$ cat config.mk
export PLATFORM = ihp-sg13g2
export DESIGN_NAME = snn_beat_sequencer
export DESIGN_NICKNAME = d
export VERILOG_FILES = /design/src/rtl/snn_seq_pkg.sv /design/src/rtl/snn_seq_result_reg.sv /design/src/rtl/snn_beat_sequencer.sv
export SDC_FILE = /design/constraint.sdc
export NUM_CORES = 1
export LEC_CHECK = 0
export BUFFER_PORTS_ARGS = -buffer_cell sg13g2_buf_4
export CAP_MARGIN = 20
export CORE_AREA = 20 20 162 165
export DETAILED_ROUTE_END_ITERATION = 8
export DIE_AREA = 0 0 182 185
export PLACE_DENSITY = 0.66
export SLEW_MARGIN = 20
export SYNTH_ARGS = -nofsm -noshare
export SYNTH_HDL_FRONTEND = slang
export SYNTH_SLANG_ARGS = --single-unit
$ cat constraint.sdc
create_clock -name clk -period 4 [get_ports clk]
set_input_delay 0.4 -clock clk [delete_from_list [all_inputs] [get_ports clk]]
set_output_delay 0.4 -clock clk [all_outputs]
set_load 0.05 [all_outputs]
$ cat src/rtl/snn_seq_pkg.sv
// snn_seq_pkg: state encoding, default sizes and result record shared by the beat sequencer.
package snn_seq_pkg;
  localparam int DEF_N_SAMPLES = 256;
  localparam int DEF_DATA_W = 6;
  localparam int DEF_HOLD_CYC = 3;
  localparam int DEF_TIMEOUT_CYC = 1048576;
  localparam int RES_CYC_W = 21;
  typedef enum logic [2:0] {IDLE, LOAD, PAD, HOLD, RUN} state_e;
  typedef struct packed {
    logic [1:0]           cls;
    logic                 no_spike;
    logic                 timeout;
    logic                 frame_err;
    logic [RES_CYC_W-1:0] cycles;
  } result_t;
endpackage

$ cat src/rtl/snn_seq_result_reg.sv
// snn_seq_result_reg: 1-deep valid/ready holding register for one beat result.
module snn_seq_result_reg
  import snn_seq_pkg::*;
(
  input  logic    clk,
  input  logic    resetn,
  input  logic    load_i,
  input  result_t data_i,
  input  logic    ready_i,
  output logic    valid_o,
  output logic    free_o,
  output result_t data_o
);
  logic    valid_q, valid_d;
  result_t data_q, data_d;
  always_comb begin
    free_o  = !valid_q || ready_i;
    valid_d = load_i || (valid_q && !ready_i);
    data_d  = load_i ? data_i : data_q;
  end
  always_ff @(posedge clk)
    if (!resetn) begin
      valid_q <= 1'b0;
      data_q  <= '0;
    end else begin
      valid_q <= valid_d;
      data_q  <= data_d;
    end
  assign valid_o = valid_q;
  assign data_o  = data_q;
endmodule

$ cat src/rtl/snn_beat_sequencer.sv
// snn_beat_sequencer: loads one framed heartbeat into the classifier core, runs it,
// and captures class / no-spike / latency into a valid/ready result register.
module snn_beat_sequencer
  import snn_seq_pkg::*;
#(
  parameter int N_SAMPLES   = DEF_N_SAMPLES,
  parameter int DATA_W      = DEF_DATA_W,
  parameter int ADDR_W      = $clog2(N_SAMPLES),
  parameter int HOLD_CYC    = DEF_HOLD_CYC,
  parameter int TIMEOUT_CYC = DEF_TIMEOUT_CYC,
  parameter int CYC_W       = RES_CYC_W
)(
  input  logic              clk,
  input  logic              resetn,
  input  logic              s_valid,
  output logic              s_ready,
  input  logic [DATA_W-1:0] s_data,
  input  logic              s_last,
  output logic              core_rst_hold,
  output logic              core_wr_en,
  output logic [ADDR_W-1:0] core_wr_addr,
  output logic [DATA_W-1:0] core_wr_data,
  input  logic              core_end_process,
  input  logic [1:0]        core_output_class,
  input  logic              core_no_spike,
  output logic              r_valid,
  input  logic              r_ready,
  output logic [1:0]        r_class,
  output logic              r_no_spike,
  output logic              r_timeout,
  output logic              r_frame_err,
  output logic [CYC_W-1:0]  r_cycles,
  output logic [15:0]       beat_count,
  output logic              busy
);
  localparam logic [ADDR_W-1:0] LAST_IDX = ADDR_W'(N_SAMPLES - 1);
  state_e            state_q, state_d;
  logic [ADDR_W-1:0] idx_q, idx_d, waddr;
  logic [7:0]        hold_q, hold_d;
  logic [CYC_W-1:0]  cyc_q, cyc_d, cyc_n;
  logic [15:0]       beats_q, beats_d;
  logic              fe_q, fe_d, accept, done, cap, free;
  result_t           res_d, res_q;
  always_comb begin
    s_ready       = resetn && (state_q == IDLE || state_q == LOAD);
    accept        = s_valid && s_ready;
    waddr         = (state_q == IDLE) ? '0 : idx_q;
    core_wr_en    = accept || (resetn && state_q == PAD);
    core_wr_addr  = waddr;
    core_wr_data  = (state_q == PAD) ? '0 : s_data;
    core_rst_hold = !resetn || state_q != RUN;
    busy          = state_q != IDLE;
    cyc_n         = cyc_q + 1'b1;
    done          = state_q == RUN && (core_end_process || cyc_n == CYC_W'(TIMEOUT_CYC));
    cap           = done && free;
    // end_process takes priority over a coincident timeout
    res_d.cls       = core_end_process ? core_output_class : 2'd0;
    res_d.no_spike  = core_end_process ? core_no_spike : 1'b1;
    res_d.timeout   = !core_end_process;
    res_d.frame_err = fe_q;
    res_d.cycles    = RES_CYC_W'(cyc_n);
    beats_d = beats_q + 16'(cap);
    state_d = state_q;
    idx_d   = idx_q;
    fe_d    = fe_q;
    hold_d  = '0;
    cyc_d   = '0;
    case (state_q)
      IDLE, LOAD: if (accept) begin
        idx_d   = waddr + 1'b1;
        state_d = LOAD;
        if (waddr == LAST_IDX) begin
          state_d = HOLD;
          fe_d    = !s_last;
        end else if (s_last) begin
          state_d = PAD;
          fe_d    = 1'b1;
        end
      end
      PAD: begin
        idx_d   = idx_q + 1'b1;
        state_d = (idx_q == LAST_IDX) ? HOLD : PAD;
      end
      HOLD: begin
        hold_d  = hold_q + 1'b1;
        state_d = (hold_q == 8'(HOLD_CYC - 1)) ? RUN : HOLD;
      end
      RUN: begin
        // a finished run waiting on a full result register keeps its count frozen
        cyc_d   = done ? cyc_q : cyc_n;
        state_d = cap ? IDLE : RUN;
      end
      default: state_d = IDLE;
    endcase
  end
  always_ff @(posedge clk)
    if (!resetn) begin
      state_q <= IDLE;
      idx_q   <= '0;
      hold_q  <= '0;
      cyc_q   <= '0;
      fe_q    <= 1'b0;
      beats_q <= '0;
    end else begin
      state_q <= state_d;
      idx_q   <= idx_d;
      hold_q  <= hold_d;
      cyc_q   <= cyc_d;
      fe_q    <= fe_d;
      beats_q <= beats_d;
    end
  snn_seq_result_reg u_res (
    .clk     (clk),
    .resetn  (resetn),
    .load_i  (cap),
    .data_i  (res_d),
    .ready_i (r_ready),
    .valid_o (r_valid),
    .free_o  (free),
    .data_o  (res_q)
  );
  assign r_class     = res_q.cls;
  assign r_no_spike  = res_q.no_spike;
  assign r_timeout   = res_q.timeout;
  assign r_frame_err = res_q.frame_err;
  assign r_cycles    = CYC_W'(res_q.cycles);
  assign beat_count  = beats_q;
endmodule
$ cat ihp-sg13g2_excerpts/config.mk
# Some lines of ihp-sg13g2/config.mk
# A value set with ?= is a default, which the design's own settings replace.
export DONT_USE_CELLS += \
sg13g2_lgcp_1 \
sg13g2_sighold \
sg13g2_slgcp_1 \
sg13g2_dfrbp_2
export IO_PLACER_V ?= Metal2
export IO_PLACER_H ?= Metal3
export CORE_MARGIN ?= 17.5
export PLACE_DENSITY ?= 0.65
export MIN_ROUTING_LAYER    ?= Metal2
export MAX_ROUTING_LAYER    ?= Metal5
$ cat ihp-sg13g2_excerpts/tech.lef
# Some lines of ihp-sg13g2/lef/sg13g2_tech.lef
LAYER Metal1
  TYPE ROUTING ;
  DIRECTION HORIZONTAL ;
  PITCH 0.42 ;
  WIDTH 0.16 ;
END Metal1
LAYER Metal2
  TYPE ROUTING ;
  DIRECTION VERTICAL ;
  PITCH 0.48 ;
  WIDTH 0.20 ;
END Metal2
LAYER Metal3
  TYPE ROUTING ;
  DIRECTION HORIZONTAL ;
  PITCH 0.42 ;
  WIDTH 0.20 ;
END Metal3
LAYER Metal4
  TYPE ROUTING ;
  DIRECTION VERTICAL ;
  PITCH 0.48 ;
  WIDTH 0.20 ;
END Metal4
LAYER Metal5
  TYPE ROUTING ;
  DIRECTION HORIZONTAL ;
  PITCH 0.42 ;
  WIDTH 0.20 ;
END Metal5
# Some lines of ihp-sg13g2/lef/sg13g2_stdcell.lef
SITE CoreSite
  CLASS CORE ;
  SIZE 0.48 BY 3.78 ;
END CoreSite
$ cat ihp-sg13g2_excerpts/setRC.tcl
# Some lines of ihp-sg13g2/setRC.tcl
# Resistance in kohm and capacitance in pF, per um of wire. Final timing uses extracted values instead.
set_layer_rc -layer Metal2 -resistance 2.53519E-03 -capacitance 1.69121E-04
set_layer_rc -layer Metal3 -resistance 1.54329E-03 -capacitance 1.82832E-04
set_layer_rc -layer Metal4 -resistance 6.31424E-04 -capacitance 1.66454E-04
set_layer_rc -layer Metal5 -resistance 6.84051E-04 -capacitance 8.57431E-05
set_wire_rc -signal -resistance 2.07259E-03 -capacitance 1.73072E-04
set_wire_rc -clock -resistance 2.48603E-03 -capacitance 1.44812E-04
$ cat ihp-sg13g2_excerpts/cells.lib
/* Excerpt of the cell library that the flow read, with its values unchanged. Cells: for some kinds
   of gate, the type with the most instances after synthesis of the first run. It also covers part
   of the worst setup path after layout of the first run. Delay tables are given for some arcs of
   that path. Where several tables fit an arc's edges, the slowest sets its delay; tables that set
   no delay on this path are left out. Everything else is left out. */
/* ihp-sg13g2/lib/sg13g2_stdcell_typ_1p20V_25C.lib */
library (sg13g2_stdcell_typ_1p20V_25C) {
  delay_model : table_lookup;
  capacitive_load_unit (1,pf);
  leakage_power_unit : "1pW";
  time_unit : "1ns";
  voltage_unit : "1V";
  nom_temperature : 25;
  nom_voltage : 1.2;
  operating_conditions (sg13g2_stdcell_typ_1p20V_25C) {
    process : 1;
    temperature : 25;
    voltage : 1.2;
  }
  lu_table_template (TIMING_DELAY_7x7ds1) {
    variable_1 : input_net_transition;
    variable_2 : total_output_net_capacitance;
  }
  cell (sg13g2_a21oi_1) {
    area : 9.072;
    cell_leakage_power : 114.477;
    pin (Y) {
      direction : "output";
      function : "!((A1*A2)+B1)";
    }
    pin (A1) {
      direction : "input";
      capacitance : 0.00301392;
    }
    pin (A2) {
      direction : "input";
      capacitance : 0.00304949;
    }
    pin (B1) {
      direction : "input";
      capacitance : 0.00287829;
    }
  }
  cell (sg13g2_and2_1) {
    area : 9.072;
    cell_leakage_power : 137.61;
    pin (X) {
      direction : "output";
      function : "(A*B)";
    }
    pin (A) {
      direction : "input";
      capacitance : 0.00254256;
    }
    pin (B) {
      direction : "input";
      capacitance : 0.00253612;
    }
  }
  cell (sg13g2_buf_1) {
    area : 7.2576;
    pin (X) {
      direction : "output";
      function : "A";
      timing () {
        related_pin : "A";
        timing_sense : positive_unate;
        timing_type : combinational;
        cell_fall (TIMING_DELAY_7x7ds1) {
          index_1 ("0.0186, 0.0966, 0.174, 0.3294, 0.6408, 1.263, 2.5074");
          index_2 ("0.001, 0.0234, 0.039, 0.0648, 0.108, 0.18, 0.3");
          values ( \
            "0.0526983, 0.107891, 0.142774, 0.200168, 0.296146, 0.455843, 0.722237", \
            "0.0854813, 0.142136, 0.177085, 0.234525, 0.330515, 0.491617, 0.756459", \
            "0.105421, 0.163464, 0.198522, 0.256115, 0.352066, 0.511884, 0.778005", \
            "0.132725, 0.194589, 0.229552, 0.287209, 0.383192, 0.54323, 0.809102", \
            "0.16867, 0.237272, 0.27227, 0.32979, 0.425438, 0.585066, 0.851331", \
            "0.212305, 0.292907, 0.329177, 0.387075, 0.482603, 0.641712, 0.908017", \
            "0.262584, 0.362418, 0.402889, 0.463657, 0.559591, 0.719389, 0.985341" \
          );
        }
      }
    }
    pin (A) {
      direction : "input";
      capacitance : 0.00226339;
    }
  }
  cell (sg13g2_dfrbpq_1) {
    area : 48.9888;
    cell_leakage_power : 510.516;
    pin (Q) {
      direction : "output";
      function : "IQ";
    }
    pin (CLK) {
      direction : "input";
      capacitance : 0.00276968;
    }
    pin (D) {
      direction : "input";
      capacitance : 0.00141962;
    }
    pin (RESET_B) {
      direction : "input";
      capacitance : 0.00508666;
    }
    ff (IQ,IQN) {
      clear : "RESET_B'";
      clocked_on : "CLK";
      next_state : "D";
    }
  }
  cell (sg13g2_mux2_1) {
    area : 18.144;
    pin (X) {
      direction : "output";
      function : "(!S*A0)+(S*A1)";
      timing () {
        related_pin : "S";
        timing_sense : negative_unate;
        timing_type : combinational;
        when : "(A0 * !A1)";
        cell_fall (TIMING_DELAY_7x7ds1) {
          index_1 ("0.0186, 0.0966, 0.174, 0.3294, 0.6408, 1.263, 2.5074");
          index_2 ("0.001, 0.0234, 0.039, 0.0648, 0.108, 0.18, 0.3");
          values ( \
            "0.138607, 0.204684, 0.240811, 0.299048, 0.395457, 0.555442, 0.821987", \
            "0.171992, 0.237997, 0.274246, 0.332492, 0.428918, 0.58914, 0.855724", \
            "0.193266, 0.259153, 0.295551, 0.353757, 0.450214, 0.610351, 0.876965", \
            "0.223782, 0.289763, 0.326061, 0.384371, 0.480781, 0.640974, 0.90745", \
            "0.268417, 0.334422, 0.370815, 0.429111, 0.525507, 0.685743, 0.952196", \
            "0.330238, 0.396961, 0.433315, 0.491585, 0.588106, 0.748273, 1.01484", \
            "0.412935, 0.481315, 0.517845, 0.576458, 0.672935, 0.833431, 1.0999" \
          );
        }
      }
    }
    pin (A0) {
      direction : "input";
      capacitance : 0.00278055;
    }
    pin (A1) {
      direction : "input";
      capacitance : 0.00288461;
    }
    pin (S) {
      direction : "input";
      capacitance : 0.00505031;
    }
  }
  cell (sg13g2_nor2_1) {
    area : 7.2576;
    cell_leakage_power : 82.9235;
    pin (Y) {
      direction : "output";
      function : "!(A+B)";
    }
    pin (A) {
      direction : "input";
      capacitance : 0.00304068;
    }
    pin (B) {
      direction : "input";
      capacitance : 0.00291906;
    }
  }
  cell (sg13g2_nor4_2) {
    area : 21.7728;
    pin (Y) {
      direction : "output";
      function : "!(A+B+C+D)";
      timing () {
        related_pin : "C";
        timing_sense : negative_unate;
        timing_type : combinational;
        cell_rise (TIMING_DELAY_7x7ds1) {
          index_1 ("0.0186, 0.0966, 0.174, 0.3294, 0.6408, 1.263, 2.5074");
          index_2 ("0.001, 0.0468, 0.078, 0.1296, 0.216, 0.36, 0.6");
          values ( \
            "0.0914896, 0.366506, 0.550948, 0.855455, 1.36546, 2.2153, 3.6316", \
            "0.115165, 0.392629, 0.577629, 0.883228, 1.39341, 2.24354, 3.6603", \
            "0.13108, 0.416917, 0.602156, 0.908036, 1.41844, 2.26848, 3.6865", \
            "0.153907, 0.466131, 0.653109, 0.959166, 1.47017, 2.32141, 3.73868", \
            "0.184139, 0.555214, 0.753106, 1.06475, 1.57717, 2.42881, 3.84633", \
            "0.230443, 0.693614, 0.92144, 1.25852, 1.78741, 2.64101, 4.05772", \
            "0.308915, 0.898428, 1.17894, 1.57503, 2.16212, 3.05847, 4.48963" \
          );
        }
      }
    }
    pin (A) {
      direction : "input";
      capacitance : 0.00575888;
    }
    pin (B) {
      direction : "input";
      capacitance : 0.00571716;
    }
    pin (C) {
      direction : "input";
      capacitance : 0.00567206;
    }
    pin (D) {
      direction : "input";
      capacitance : 0.00553397;
    }
  }
}
# Cells and area after synthesis of the first run, for the excerpt's cell types
# synth_cell_usage
cell	count	total_area_um2
dfrbpq_1	84	4115.1
nor2_1	56	406.4
a21oi_1	55	499.0
and2_1	36	326.6
buf_1	35	254.0
mux2_1	31	562.5
nor4_2	4	87.1
other types (25)	269	2864.9
total	570	9115.5

# Slew, load and delay along the final worst setup path of the first run
# Extracted parasitics: loads include the wires, and delays are computed at the effective capacitance, not at the whole load.
# layout_launch
path_kind	flip-flop to flip-flop
launch_clock_arrival_ns	0.2909
# layout_path_arcs
cell	pins	edge_in_out	wire_delay_in_ns	in_slew_ns	fanout	output_load_pF	arc_delay_ns
dfrbpq_1	CLK to Q	rise to rise	0.0000	0.0277	8	0.0348	0.2574
nand4_1	A to Y	rise to fall	0.0002	0.1461	8	0.0383	0.4084
nor4_2	A to Y	fall to rise	0.0008	0.4382	7	0.0373	0.4231
a21oi_1	A1 to Y	rise to fall	0.0010	0.3810	5	0.0248	0.2935
buf_1	A to X	fall to fall	0.0001	0.2181	8	0.0366	0.2018
buf_1	A to X	fall to fall	0.0004	0.1201	7	0.0384	0.1815
buf_1	A to X	fall to fall	0.0010	0.1244	7	0.0505	0.2096
nor4_2	C to Y	fall to rise	0.0006	0.1610	1	0.0054	0.1560
mux2_1	S to X	rise to fall	0.0000	0.1505	1	0.0065	0.2030
# layout_capture
arrival_ns	2.6295
t_required_ns	4.1738
path_slack_ns	1.5443

==> results of run 1 <==
==> power by group <==
part | internal (W) | total, W | switching [W]
Clock | 0.000607 | 0.000887 | 0.000280
Combinational | 0.0000277 | 0.0000857 | 0.0000579
Sequential | 0.00114 | 0.00114 | 0.00000258
==> cell families after synthesis <==
family                    Yosys count  synth area share
other                               1          0.000796
DFF                                84             0.451
xor gates and xnor gates           25            0.0398
buffers and inverters              79            0.0824
and+or+nand+nor                   269             0.279
muxes                              31            0.0617
AOI/OAI and AO/OA                  81            0.0848
==> sequential cells by signal (all words and copies together) (netlist names) <==
signal and flops:
beat_count 16, u_res.data_o 26, idx_q 8, cyc_q 21, state_q 3, hold_q 8
u_res.valid_o 1, fe_q 1
==> worst max-delay path: stages, from the launching register on <==
cell      delay (ns)
dfrbpq_1        0.26
nand4_1         0.41
nor4_2          0.42
a21oi_1         0.29
buf_1           0.20
buf_1           0.18
buf_1           0.21
nor4_2          0.16
mux2_1          0.20
==> cell type report <==
class                           instances  area share
Multi-Input combinational cell        406       0.375
Tie cell                               84      0.0539
Inverter                               20     0.00962
Timing Repair Buffer                  122       0.126
Sequential cell                        84       0.364
Clock inverter                         12     0.00577
Clock buffer                           17      0.0662
==> cell usage after synthesis (4+ instances only) <==
library cell   n  area [µm²]
a21o_1         9         114
a21oi_1       55         499
and2_1        36         327
and3_1         6        76.2
and4_1         6        87.1
buf_1         35         254
buf_2         10        90.7
buf_4          6        87.1
buf_8          7         165
dfrbpq_1      84        4120
inv_1         20         109
mux2_1        31         562
nand2_1       23         167
nand3_1       26         236
nand3b_1       7        88.9
nand4_1       22         240
nor2_1        56         406
nor2b_1        8        72.6
nor3_1        48         435
nor3_2         4        65.3
nor4_1         9        98.0
nor4_2         4        87.1
o21ai_1       16         145
or2_1          4        36.3
or3_1          4        50.8
xnor2_1       18         261
xor2_1         7         102
==> cells in the final DEF (no fill, tap or decap), types with 9 or more instances in the layout <==
master and count:
nor4_1 9, o21ai_1 16, nand2_1 23, tiehi 84
nand4_1 22, dfrbpq_1 84, nor3_1 48, buf_16 16
buf_1 47, xnor2_1 18, and2_1 36, nand3_1 26
a21o_1 9, inv_1 32, nor2_1 56, mux2_1 31
a21oi_1 55, buf_4 75
==> through the flow <==
| step | power [W] | hold WS (ns) | instance area (µm²) |
|---|---|---|---|
| 6_report | 0.00212 | 0.291 | 11300 |
| 5_1_grt | 0.00218 | 0.263 | 11300 |
| 4_1_cts | 0.00213 | 0.265 | 11300 |
| 3_5_place_dp | 0.00124 | 0.285 | 10500 |
| 3_3_place_gp | 0.00124 | 0.285 | 10500 |
| 2_1_floorplan | 0.00122 | 0.264 | 9720 |
==> final timing paths <==
path	startpoint	endpoint	slack, ns	cells past startpoint
setup / recovery	cyc_q[0]	beat_count[13]	1.54	8
setup reg to reg	cyc_q[0]	beat_count[13]	1.54	8
hold reg to reg	u_res.data_o[18]	u_res.data_o[18]	0.29	2
hold / removal	core_output_class[0]	u_res.data_o[24]	0.29	3
==> per-layer routing <==
| metal | wire (µm) | part of all wire | vias up |
|---|---|---|---|
| Metal1 | - | - | 2285 |
| Metal4 | 372 | 0.021 | 0 |
| Metal2 | 9710 | 0.55 | 1971 |
| Metal3 | 7570 | 0.43 | 87 |
| Metal5 | 0 | 0 | - |
==> flow_metrics.env, run 1 <==
export IMPL_outcome="finished, violations left"
export IMPL_violations="max-fanout violations"
export IMPL_dr_pass1_iters=4
export IMPL_period_share=0.614
export IMPL_synthFlopType="dfrbpq_1"
export IMPL_die_area_um2=33700
export IMPL_synth_area_per_cell_um2=16.0
export IMPL_final_util=0.572
export IMPL_p_leak_nw=595
export IMPL_ctsHoldBuffers=0
export IMPL_routed_wl_mm=17.7
export IMPL_hpwl_mm=13.7
export IMPL_crit_required_ns=4.17
export IMPL_port_buffer_count=75
export IMPL_critPathKind="reg -> reg"
export IMPL_coreArea_um2=19800
export IMPL_placed_cells=716
export IMPL_antenna_found_initial=0
export IMPL_post_route_min_period_ns=2.46
export IMPL_grt_max_degree=17
export IMPL_initial_core_util=0.460
export IMPL_rsz0062_at_grt="no"
export IMPL_num_io_pins=76
export IMPL_cellPowerDensity_nw_per_um2=187
export IMPL_ys_ff_latch=84
export IMPL_diodes=0
export IMPL_htreeDepth=4
export IMPL_numCtsBuffers=17
export IMPL_gr_usage_metal2=0.186
export IMPL_grtUsagemetal3=0.111
export IMPL_maxSlewViolCount=0
export IMPL_overflow=0
export IMPL_multi_input_area_um2=4240
export IMPL_end_kind="flip-flop"
export IMPL_dr_total_vias=4343
export IMPL_areaGrowthSynthToFinish_pct=24.2
export IMPL_synth_seq_area_share=0.451
export IMPL_yosysUniqueCellTypes=32
export IMPL_clock_sinks=84
export IMPL_row_count=37
export IMPL_relSlewSlack=0.756
export IMPL_nets=750
export IMPL_cts_root_buffer="buf_8"
export IMPL_nWellTaps=0
export IMPL_hp_class="in -> reg"
export IMPL_cts_tree="done"
export IMPL_clk_path_buf_depth=2
export IMPL_drv_fanout=1
export IMPL_post_cts_repair_setup_buffers=0
export IMPL_path_max_fanout=8
export IMPL_startpoint_type="flip-flop"
export IMPL_synthesis_area_um2=9120
export IMPL_cts_resized=0
export IMPL_layout_cells_non_filler=745
export IMPL_gp_routability_congestion=0.535
export IMPL_vias_per_cell=5.83
export IMPL_grt_pass1_wl_mm=28.2
export IMPL_drv_cap=0
export IMPL_grt_busiest_layer="Metal2"
export IMPL_final_hold_viol_count=0
export IMPL_cp_arrival_ns=2.63
export IMPL_ir_drop_mv=2.76
export IMPL_seqCellArea_um2=4120
export IMPL_first_global_vias=4523
export IMPL_place_ws_ns=1.63
export IMPL_grt_use_metal4=0.000814
export IMPL_clk_pin_slew_ns=0.03
export IMPL_worst_pin_slew_ns=0.611
export IMPL_final_setup_viol_count=0
export IMPL_yosys_warnings=1
export IMPL_route_detailed_drc=0
export IMPL_routedWlPerCell_um=23.7
export IMPL_grt_use_total=0.0719
export IMPL_drive_gt1_frac=0.134
export IMPL_fmax_mhz=407
export IMPL_setup_tns_ns=0
export IMPL_synth_cells=570
export IMPL_fill_cells=1077
export IMPL_detail_route_antenna_nets=0
export IMPL_die_width_um=182
export IMPL_skew_ns=0.00752
export IMPL_drtIter0Drc=232
export IMPL_clk_latency_ns=0.30
export IMPL_setup_ws_ns=1.54
export IMPL_die_y_um=185
No activity file was read; power rests on OpenSTA's default activity.
==> run 2: changes to the inputs <==
- ABC_AREA: default -> 1
- CORE_AREA: 20 20 162 165 -> 20 20 149 152
- DIE_AREA: 0 0 182 185 -> 0 0 169 172
- PLACE_DENSITY: 0.66 -> 0.7
- clock period: 4 -> 2.23 ns (I/O delays scaled with it)
==> run 2 against run 1 <==
Effect of this change: the run ends with max-fanout violations, negative setup slack unresolved; first-iteration DRC count fell by 22%; non-clock buffer count grew 17; clock skew down 0.0046 ns; sequential share of layout area is 4.9 points higher; core utilization up 3.3 points; total power grew 47%; wire length is 21% lower; critical path type unchanged; cell count fell by 3.0%; register-to-register slack got worse by 1.7 ns; worst hold slack worse by 0.24 ns; worst setup slack worse by 1.7 ns.
==> flow_metrics.env, run 2 <==
export IMPL_drive_gt1_frac=0.177
export IMPL_path_common_cell="nor3_2"
export IMPL_hpwl_mm=11.0
export IMPL_final_hold_viol_count=0
export IMPL_synth_top_area_share=0.554
export IMPL_num_io_pins=76
export IMPL_critPathKind="reg -> reg"
export IMPL_layout_cells_non_filler=723
export IMPL_crit_family="simple AND/OR/NAND/NOR gates"
export IMPL_routed_wl_mm=14.0
export IMPL_ir_drop_mv=3.74
export IMPL_rsz0062_at_grt="yes"
export IMPL_ctsHoldBuffers=0
export IMPL_yosys_warnings=1
export IMPL_yosys_area_top_type="dfrbpq_1"
export IMPL_overflow=0
export IMPL_reg2reg_depth=18
export IMPL_cts_tree="done"
export IMPL_grt_pass1_wl_mm=22.8
export IMPL_synth_seq_area_share=0.554
export IMPL_grt_max_degree=17
export IMPL_die_area_um2=29100
export IMPL_setup_ws_ns=-0.130
export IMPL_synthFlopType="dfrbpq_1"
export IMPL_first_global_vias=3858
export IMPL_holdPathStages=3
export IMPL_die_width_um=169
export IMPL_drtIter0Drc=182
export IMPL_initial_core_util=0.449
export IMPL_min_to="u_res.data_o[23]"
export IMPL_vias_per_cell=5.12
export IMPL_fill_cells=897
export IMPL_reg2reg_from="cyc_q[2]"
export IMPL_hp_class="in -> reg"
export IMPL_synthMostInstantiatedCell="dfrbpq_1"
export IMPL_routedWlPerCell_um=19.3
export IMPL_dr_pass1_iters=4
export IMPL_synth_area_per_cell_um2=15.2
export IMPL_layout_common_cells="inv_1, tiehi, dfrbpq_1"
export IMPL_skew_ns=0.00289
export IMPL_r2r_end="beat_count[14]"
export IMPL_maxSlewViolCount=0
export IMPL_route_detailed_drc=0
export IMPL_htreeDepth=4
export IMPL_seqCellArea_um2=4120
export IMPL_synthesis_area_um2=7420
export IMPL_yosys_top_cells_count="dfrbpq_1, inv_1, nor2_1, a21oi_1, nand2_1"
export IMPL_p_leak_nw=460
export IMPL_cts_root_buffer="buf_4"
export IMPL_final_util=0.605
export IMPL_dpl_cell_area_um2=9320
export IMPL_outcome="finished, violations left"
export IMPL_worst_pin_slew_ns=0.204
export IMPL_synth_cells=487
export IMPL_port_buffer_count=75
export IMPL_dr_total_vias=3702
export IMPL_largest_register_ffs=26
export IMPL_multi_input_area_um2=2800
export IMPL_critPathSlowestCell="dfrbpq_2"
export IMPL_die_y_um=172
export IMPL_nWellTaps=0
export IMPL_grt_use_total=0.0682
export IMPL_r2r_setup_slack_ns=-0.13
export IMPL_path_buf_inv=2
export IMPL_nets=728
export IMPL_cp_startpoint="cyc_q[2]"
export IMPL_setup_tns_ns=-0.329
export IMPL_relSlewSlack=0.919
export IMPL_cp_arrival_ns=2.58
export IMPL_path_max_fanout=3
export IMPL_post_route_min_period_ns=2.36
export IMPL_row_count=34
export IMPL_p_total_w=0.00312
export IMPL_period_share=1.06
export IMPL_startpoint_type="flip-flop"
export IMPL_areaGrowthSynthToFinish_pct=34.7
export IMPL_worstHoldStart="core_no_spike"
export IMPL_antenna_found_initial=0
export IMPL_detail_route_antenna_nets=0
export IMPL_gp_routability_congestion=0.554
export IMPL_diodes=0
export IMPL_clk_pin_slew_ns=0.04
export IMPL_end_kind="flip-flop"
export IMPL_clk_latency_ns=0.33
export IMPL_layout_commonest_cell="inv_1"
export IMPL_final_area_um2=10000
export IMPL_placed_cells=673
export IMPL_clock_sinks=84
export IMPL_crit_chain="inv_2, nor3_2, nand3_1, nor3_2, nand3_1, nor3_2, nand3_1, nand2_2, nand4_1, nor3_2, nand4_1, nor3_2, nand4_1, nor3_2, buf_1, and2_2, nor2_2, nor2_1"
export IMPL_yosysUniqueCellTypes=23
export IMPL_coreArea_um2=16500
export IMPL_cellPowerDensity_nw_per_um2=312
export IMPL_clk_path_buf_depth=2
export IMPL_crit_cells=18
export IMPL_drv_cap=0
export IMPL_violations="max-fanout violations, negative setup slack"
export IMPL_crit_required_ns=2.45
export IMPL_final_setup_viol_count=3
export IMPL_drv_fanout=1
export IMPL_numCtsBuffers=17
export IMPL_synth_area_leaders="dfrbpq_1, a21oi_1, inv_1, nor2_1, o21ai_1"
export IMPL_crit_path_max_incr_delay_ns=0.20
export IMPL_fmax_mhz=424
export IMPL_ys_ff_latch=84
-- run 2: cell types whose count changed in the layout (fill, tap and decap cells not counted), sizes merged, moves of 8 or more --
cell,before,now
and2,36,3
buf,139,156
inv,32,93
mux2,31,0
nand2,23,50
nand3,26,7
nand4,22,4
nor2b,8,17
nor3,52,41
o21ai,16,39
xnor2,18,10
-- run 2: repair_timing --
item,4_1_cts,5_1_grt
setup endpoints to repair,1,31
pin swaps,2,7
resized for setup,2,22
setup buffers,21,11
-- run 2: worst max-delay path by stage --
stage | to | slack [ns]
after global placement | beat_count[15] | 0.07
after global routing | beat_count[14] | -0.31
after floorplan | beat_count[15] | -0.31
after detailed placement | beat_count[15] | -0.01
after CTS | beat_count[14] | -0.001
final | beat_count[14] | -0.13
-- run 2: layout make-up --
| cell class | instances | share of cell area |
|---|---|---|
| clock buffers | 17 | 0.0392 |
| clock inverters | 12 | 0.00653 |
| inverters | 81 | 0.0454 |
| multi-input cells | 306 | 0.280 |
| flip-flops and latches | 84 | 0.412 |
| tie cells | 84 | 0.0610 |
| repair buffers | 139 | 0.156 |
-- run 2: metrics by stage --
step / setup WS (ns) / hold WS, ns
global route: -0.313 / 0.0431
CTS: -0.00141 / 0.0459
finish: -0.130 / 0.0551
global placement: 0.0672 / 0.279
floorplan: -0.309 / 0.259
detailed placement: -0.0122 / 0.283
-- run 2: where the power goes --
part / switching [W] / internal [W]
Sequential: 0.00000468 / 0.00205
Clock: 0.000389 / 0.000557
Combinational: 0.0000825 / 0.0000401
-- run 2: worst register-to-register path, stage by stage (launching register included) --
cell and delay [ns]:
dfrbpq_2 0.20, inv_2 0.04, nor3_2 0.10, nand3_1 0.13, nor3_2 0.10, nand3_1 0.14, nor3_2 0.12, nand3_1 0.17
nand2_2 0.06, nand4_1 0.14, nor3_2 0.12, nand4_1 0.15, nor3_2 0.13, nand4_1 0.18, nor3_2 0.17, buf_1 0.11
and2_2 0.11, nor2_2 0.03, nor2_1 0.05
-- run 2: cells by family after synthesis --
family,count (synthesis),share of synthesized area
other,1,0.000978
and+or+nand+nor,190,0.215
DFF,84,0.554
xor gates and xnor gates,14,0.0274
buffers and inverters,96,0.0741
AOI/OAI and AO/OA,102,0.128
-- run 2: per-layer routing --
layer   global-route usage  wire [µm]  part of all wire  up-vias
Metal1                   -          -                 -     2023
Metal2               0.172       7410              0.53     1595
Metal3               0.109       6190              0.44       84
Metal4                   0        390             0.028        0
Metal5                   0          0                 0        -
==> run 3: changes to the inputs <==
- BUFFER_PORTS_ARGS: -buffer_cell sg13g2_buf_4 -> default
- DONT_BUFFER_PORTS: default -> 1
- PLACE_DENSITY: 0.7 -> default
==> run 3 against run 2 <==
Effect of this change: the flow still finishes with violations (max-fanout violations, negative setup slack); critical path type unchanged; worst setup slack improved by 0.0052 ns; worst hold slack got worse by 0.036 ns; first-iteration DRC count decreased by 21%; critical endpoint unchanged; clock skew increased by 0.0045 ns.
==> flow_metrics.env, run 3 (synthesized netlist as in run 2, its figures left out) <==
export IMPL_drv_fanout=2
export IMPL_path_common_cell="nor3_2"
export IMPL_period_share=1.06
export IMPL_violations="max-fanout violations, negative setup slack"
export IMPL_grt_use_total=0.0679
export IMPL_nets=670
export IMPL_outcome="finished, violations left"
export IMPL_critPathKind="reg -> reg"
export IMPL_vias_per_cell=5.26
export IMPL_routedWlPerCell_um=21.2
export IMPL_port_buffer_count=0
export IMPL_min_to="u_res.data_o[25]"
export IMPL_clk_pin_slew_ns=0.03
export IMPL_placed_cells=598
export IMPL_cp_arrival_ns=2.57
export IMPL_r2r_setup_slack_ns=-0.12
export IMPL_cellPowerDensity_nw_per_um2=339
export IMPL_clk_path_buf_depth=2
export IMPL_overflow=0
export IMPL_drtIter0Drc=144
export IMPL_path_max_fanout=4
export IMPL_hp_class="in -> reg"
export IMPL_clock_sinks=84
export IMPL_clk_latency_ns=0.34
export IMPL_rsz0062_at_grt="yes"
export IMPL_setup_ws_ns=-0.125
export IMPL_worst_pin_slew_ns=0.489
export IMPL_grt_max_degree=19
export IMPL_setup_tns_ns=-0.436
export IMPL_diodes=0
export IMPL_hpwl_mm=10.3
export IMPL_routed_wl_mm=14.1
export IMPL_dr_pass1_iters=4
export IMPL_gp_routability_congestion=0.592
export IMPL_numCtsBuffers=17
export IMPL_final_setup_viol_count=7
export IMPL_layout_commonest_cell="inv_1"
export IMPL_holdWs_ns=0.0192
export IMPL_crit_family="simple AND/OR/NAND/NOR gates"
export IMPL_antenna_found_initial=0
export IMPL_holdPathStages=2
export IMPL_die_y_um=172
export IMPL_layout_common_cells="inv_1, tiehi, dfrbpq_1"
export IMPL_final_hold_viol_count=0
export IMPL_detail_route_antenna_nets=0
export IMPL_p_leak_nw=492
export IMPL_htreeDepth=4
export IMPL_maxSlewViolCount=0
export IMPL_die_area_um2=29100
export IMPL_row_count=34
export IMPL_grt_pass1_wl_mm=22.2
export IMPL_crit_required_ns=2.45
export IMPL_first_global_vias=3600
export IMPL_num_io_pins=76
export IMPL_initial_core_util=0.449
export IMPL_r2r_end="beat_count[14]"
export IMPL_largest_register_ffs=26
export IMPL_p_total_w=0.00311
export IMPL_cts_root_buffer="buf_4"
export IMPL_path_buf_inv=3
export IMPL_crit_chain="inv_2, nor3_2, nand3_1, nor3_2, nand3_1, nor3_2, nand3_1, buf_1, nand2_2, nand4_1, nor3_2, nand4_1, nor3_2, nand4_1, nor3_2, buf_1, and2_2, nor2_2, nor2_2"
export IMPL_end_kind="flip-flop"
export IMPL_cts_tree="done"
export IMPL_dr_total_vias=3501
export IMPL_drv_cap=0
export IMPL_layout_cells_non_filler=665
export IMPL_areaGrowthSynthToFinish_pct=23.7
export IMPL_critPathSlowestCell="dfrbpq_1"
export IMPL_final_util=0.555
export IMPL_worstHoldStart="core_output_class[1]"
export IMPL_skew_ns=0.00742
export IMPL_post_route_min_period_ns=2.35
export IMPL_coreArea_um2=16500
export IMPL_nWellTaps=0
export IMPL_reg2reg_from="cyc_q[2]"
export IMPL_crit_path_max_incr_delay_ns=0.19
export IMPL_ir_drop_mv=5.47
export IMPL_fmax_mhz=425
export IMPL_relSlewSlack=0.805
export IMPL_route_detailed_drc=0
export IMPL_startpoint_type="flip-flop"
export IMPL_die_width_um=169
export IMPL_drive_gt1_frac=0.0872
export IMPL_reg2reg_depth=19
[run 3: cell types whose count changed in the layout (fill, tap and decap cells not counted), sizes merged]
cell and delta:
buf -63, dlygate4sd3 +5
[run 3: worst max path at each step]
stage	startpoint	to	slack, ns	cells after the start
6_report	cyc_q[2]	beat_count[14]	-0.12	19
5_1_grt	cyc_q[2]	beat_count[14]	-0.45	19
4_1_cts	cyc_q[1]	beat_count[15]	-0.07	18
3_5_place_dp	cyc_q[1]	beat_count[15]	-0.13	18
3_3_place_gp	cyc_q[1]	beat_count[15]	0.02	18
2_1_floorplan	cyc_q[0]	beat_count[15]	-0.31	17
[run 3: power by group]
| group | switching, W | internal [W] | total, W |
|---|---|---|---|
| clock network | 0.000397 | 0.000557 | 0.000955 |
| logic | 0.0000817 | 0.0000222 | 0.000104 |
| registers | 0.00000488 | 0.00205 | 0.00205 |
[run 3: per-stage QoR]
stage	instance area (µm²)	worst slack, ns
final	9180	-0.125
after detailed placement	8240	-0.135
after global placement	8240	0.0184
after global routing	9180	-0.451
after floorplan	8030	-0.309
after CTS	8980	-0.0738
[run 3: routing by layer]
layer / up-vias / routed length, µm / track usage
Metal5: - / 16 / 0
Metal4: 2 / 328 / 0.00145
Metal3: 62 / 5860 / 0.104
Metal2: 1523 / 7870 / 0.176
Metal1: 1914 / - / -
[run 3: worst register-to-register path, delay by kind of cell, from the launching register on]
family	cells	stage delay, ns
buffers and inverters	3	0.25
AND/OR/NAND/NOR	16	1.80
flip-flops	1	0.19
[run 3: cell type report]
cell class              count  area [µm²]
clock buffers              17         392
clock inverters            12        65.3
fillers                   949        7350
inverters                  81         457
multi-input cells         306        2790
flip-flops and latches     84        4120
tie cells                  84         610
repair buffers             81         742
[run 3: repair_timing]
item                                    4_1_cts  5_1_grt
setup buffers                                34        5
pin swaps                                     4        2
hold endpoints to repair                     18       11
resized for setup                             6       36
hold buffers                                  2        3
endpoints found under the setup margin        5       51
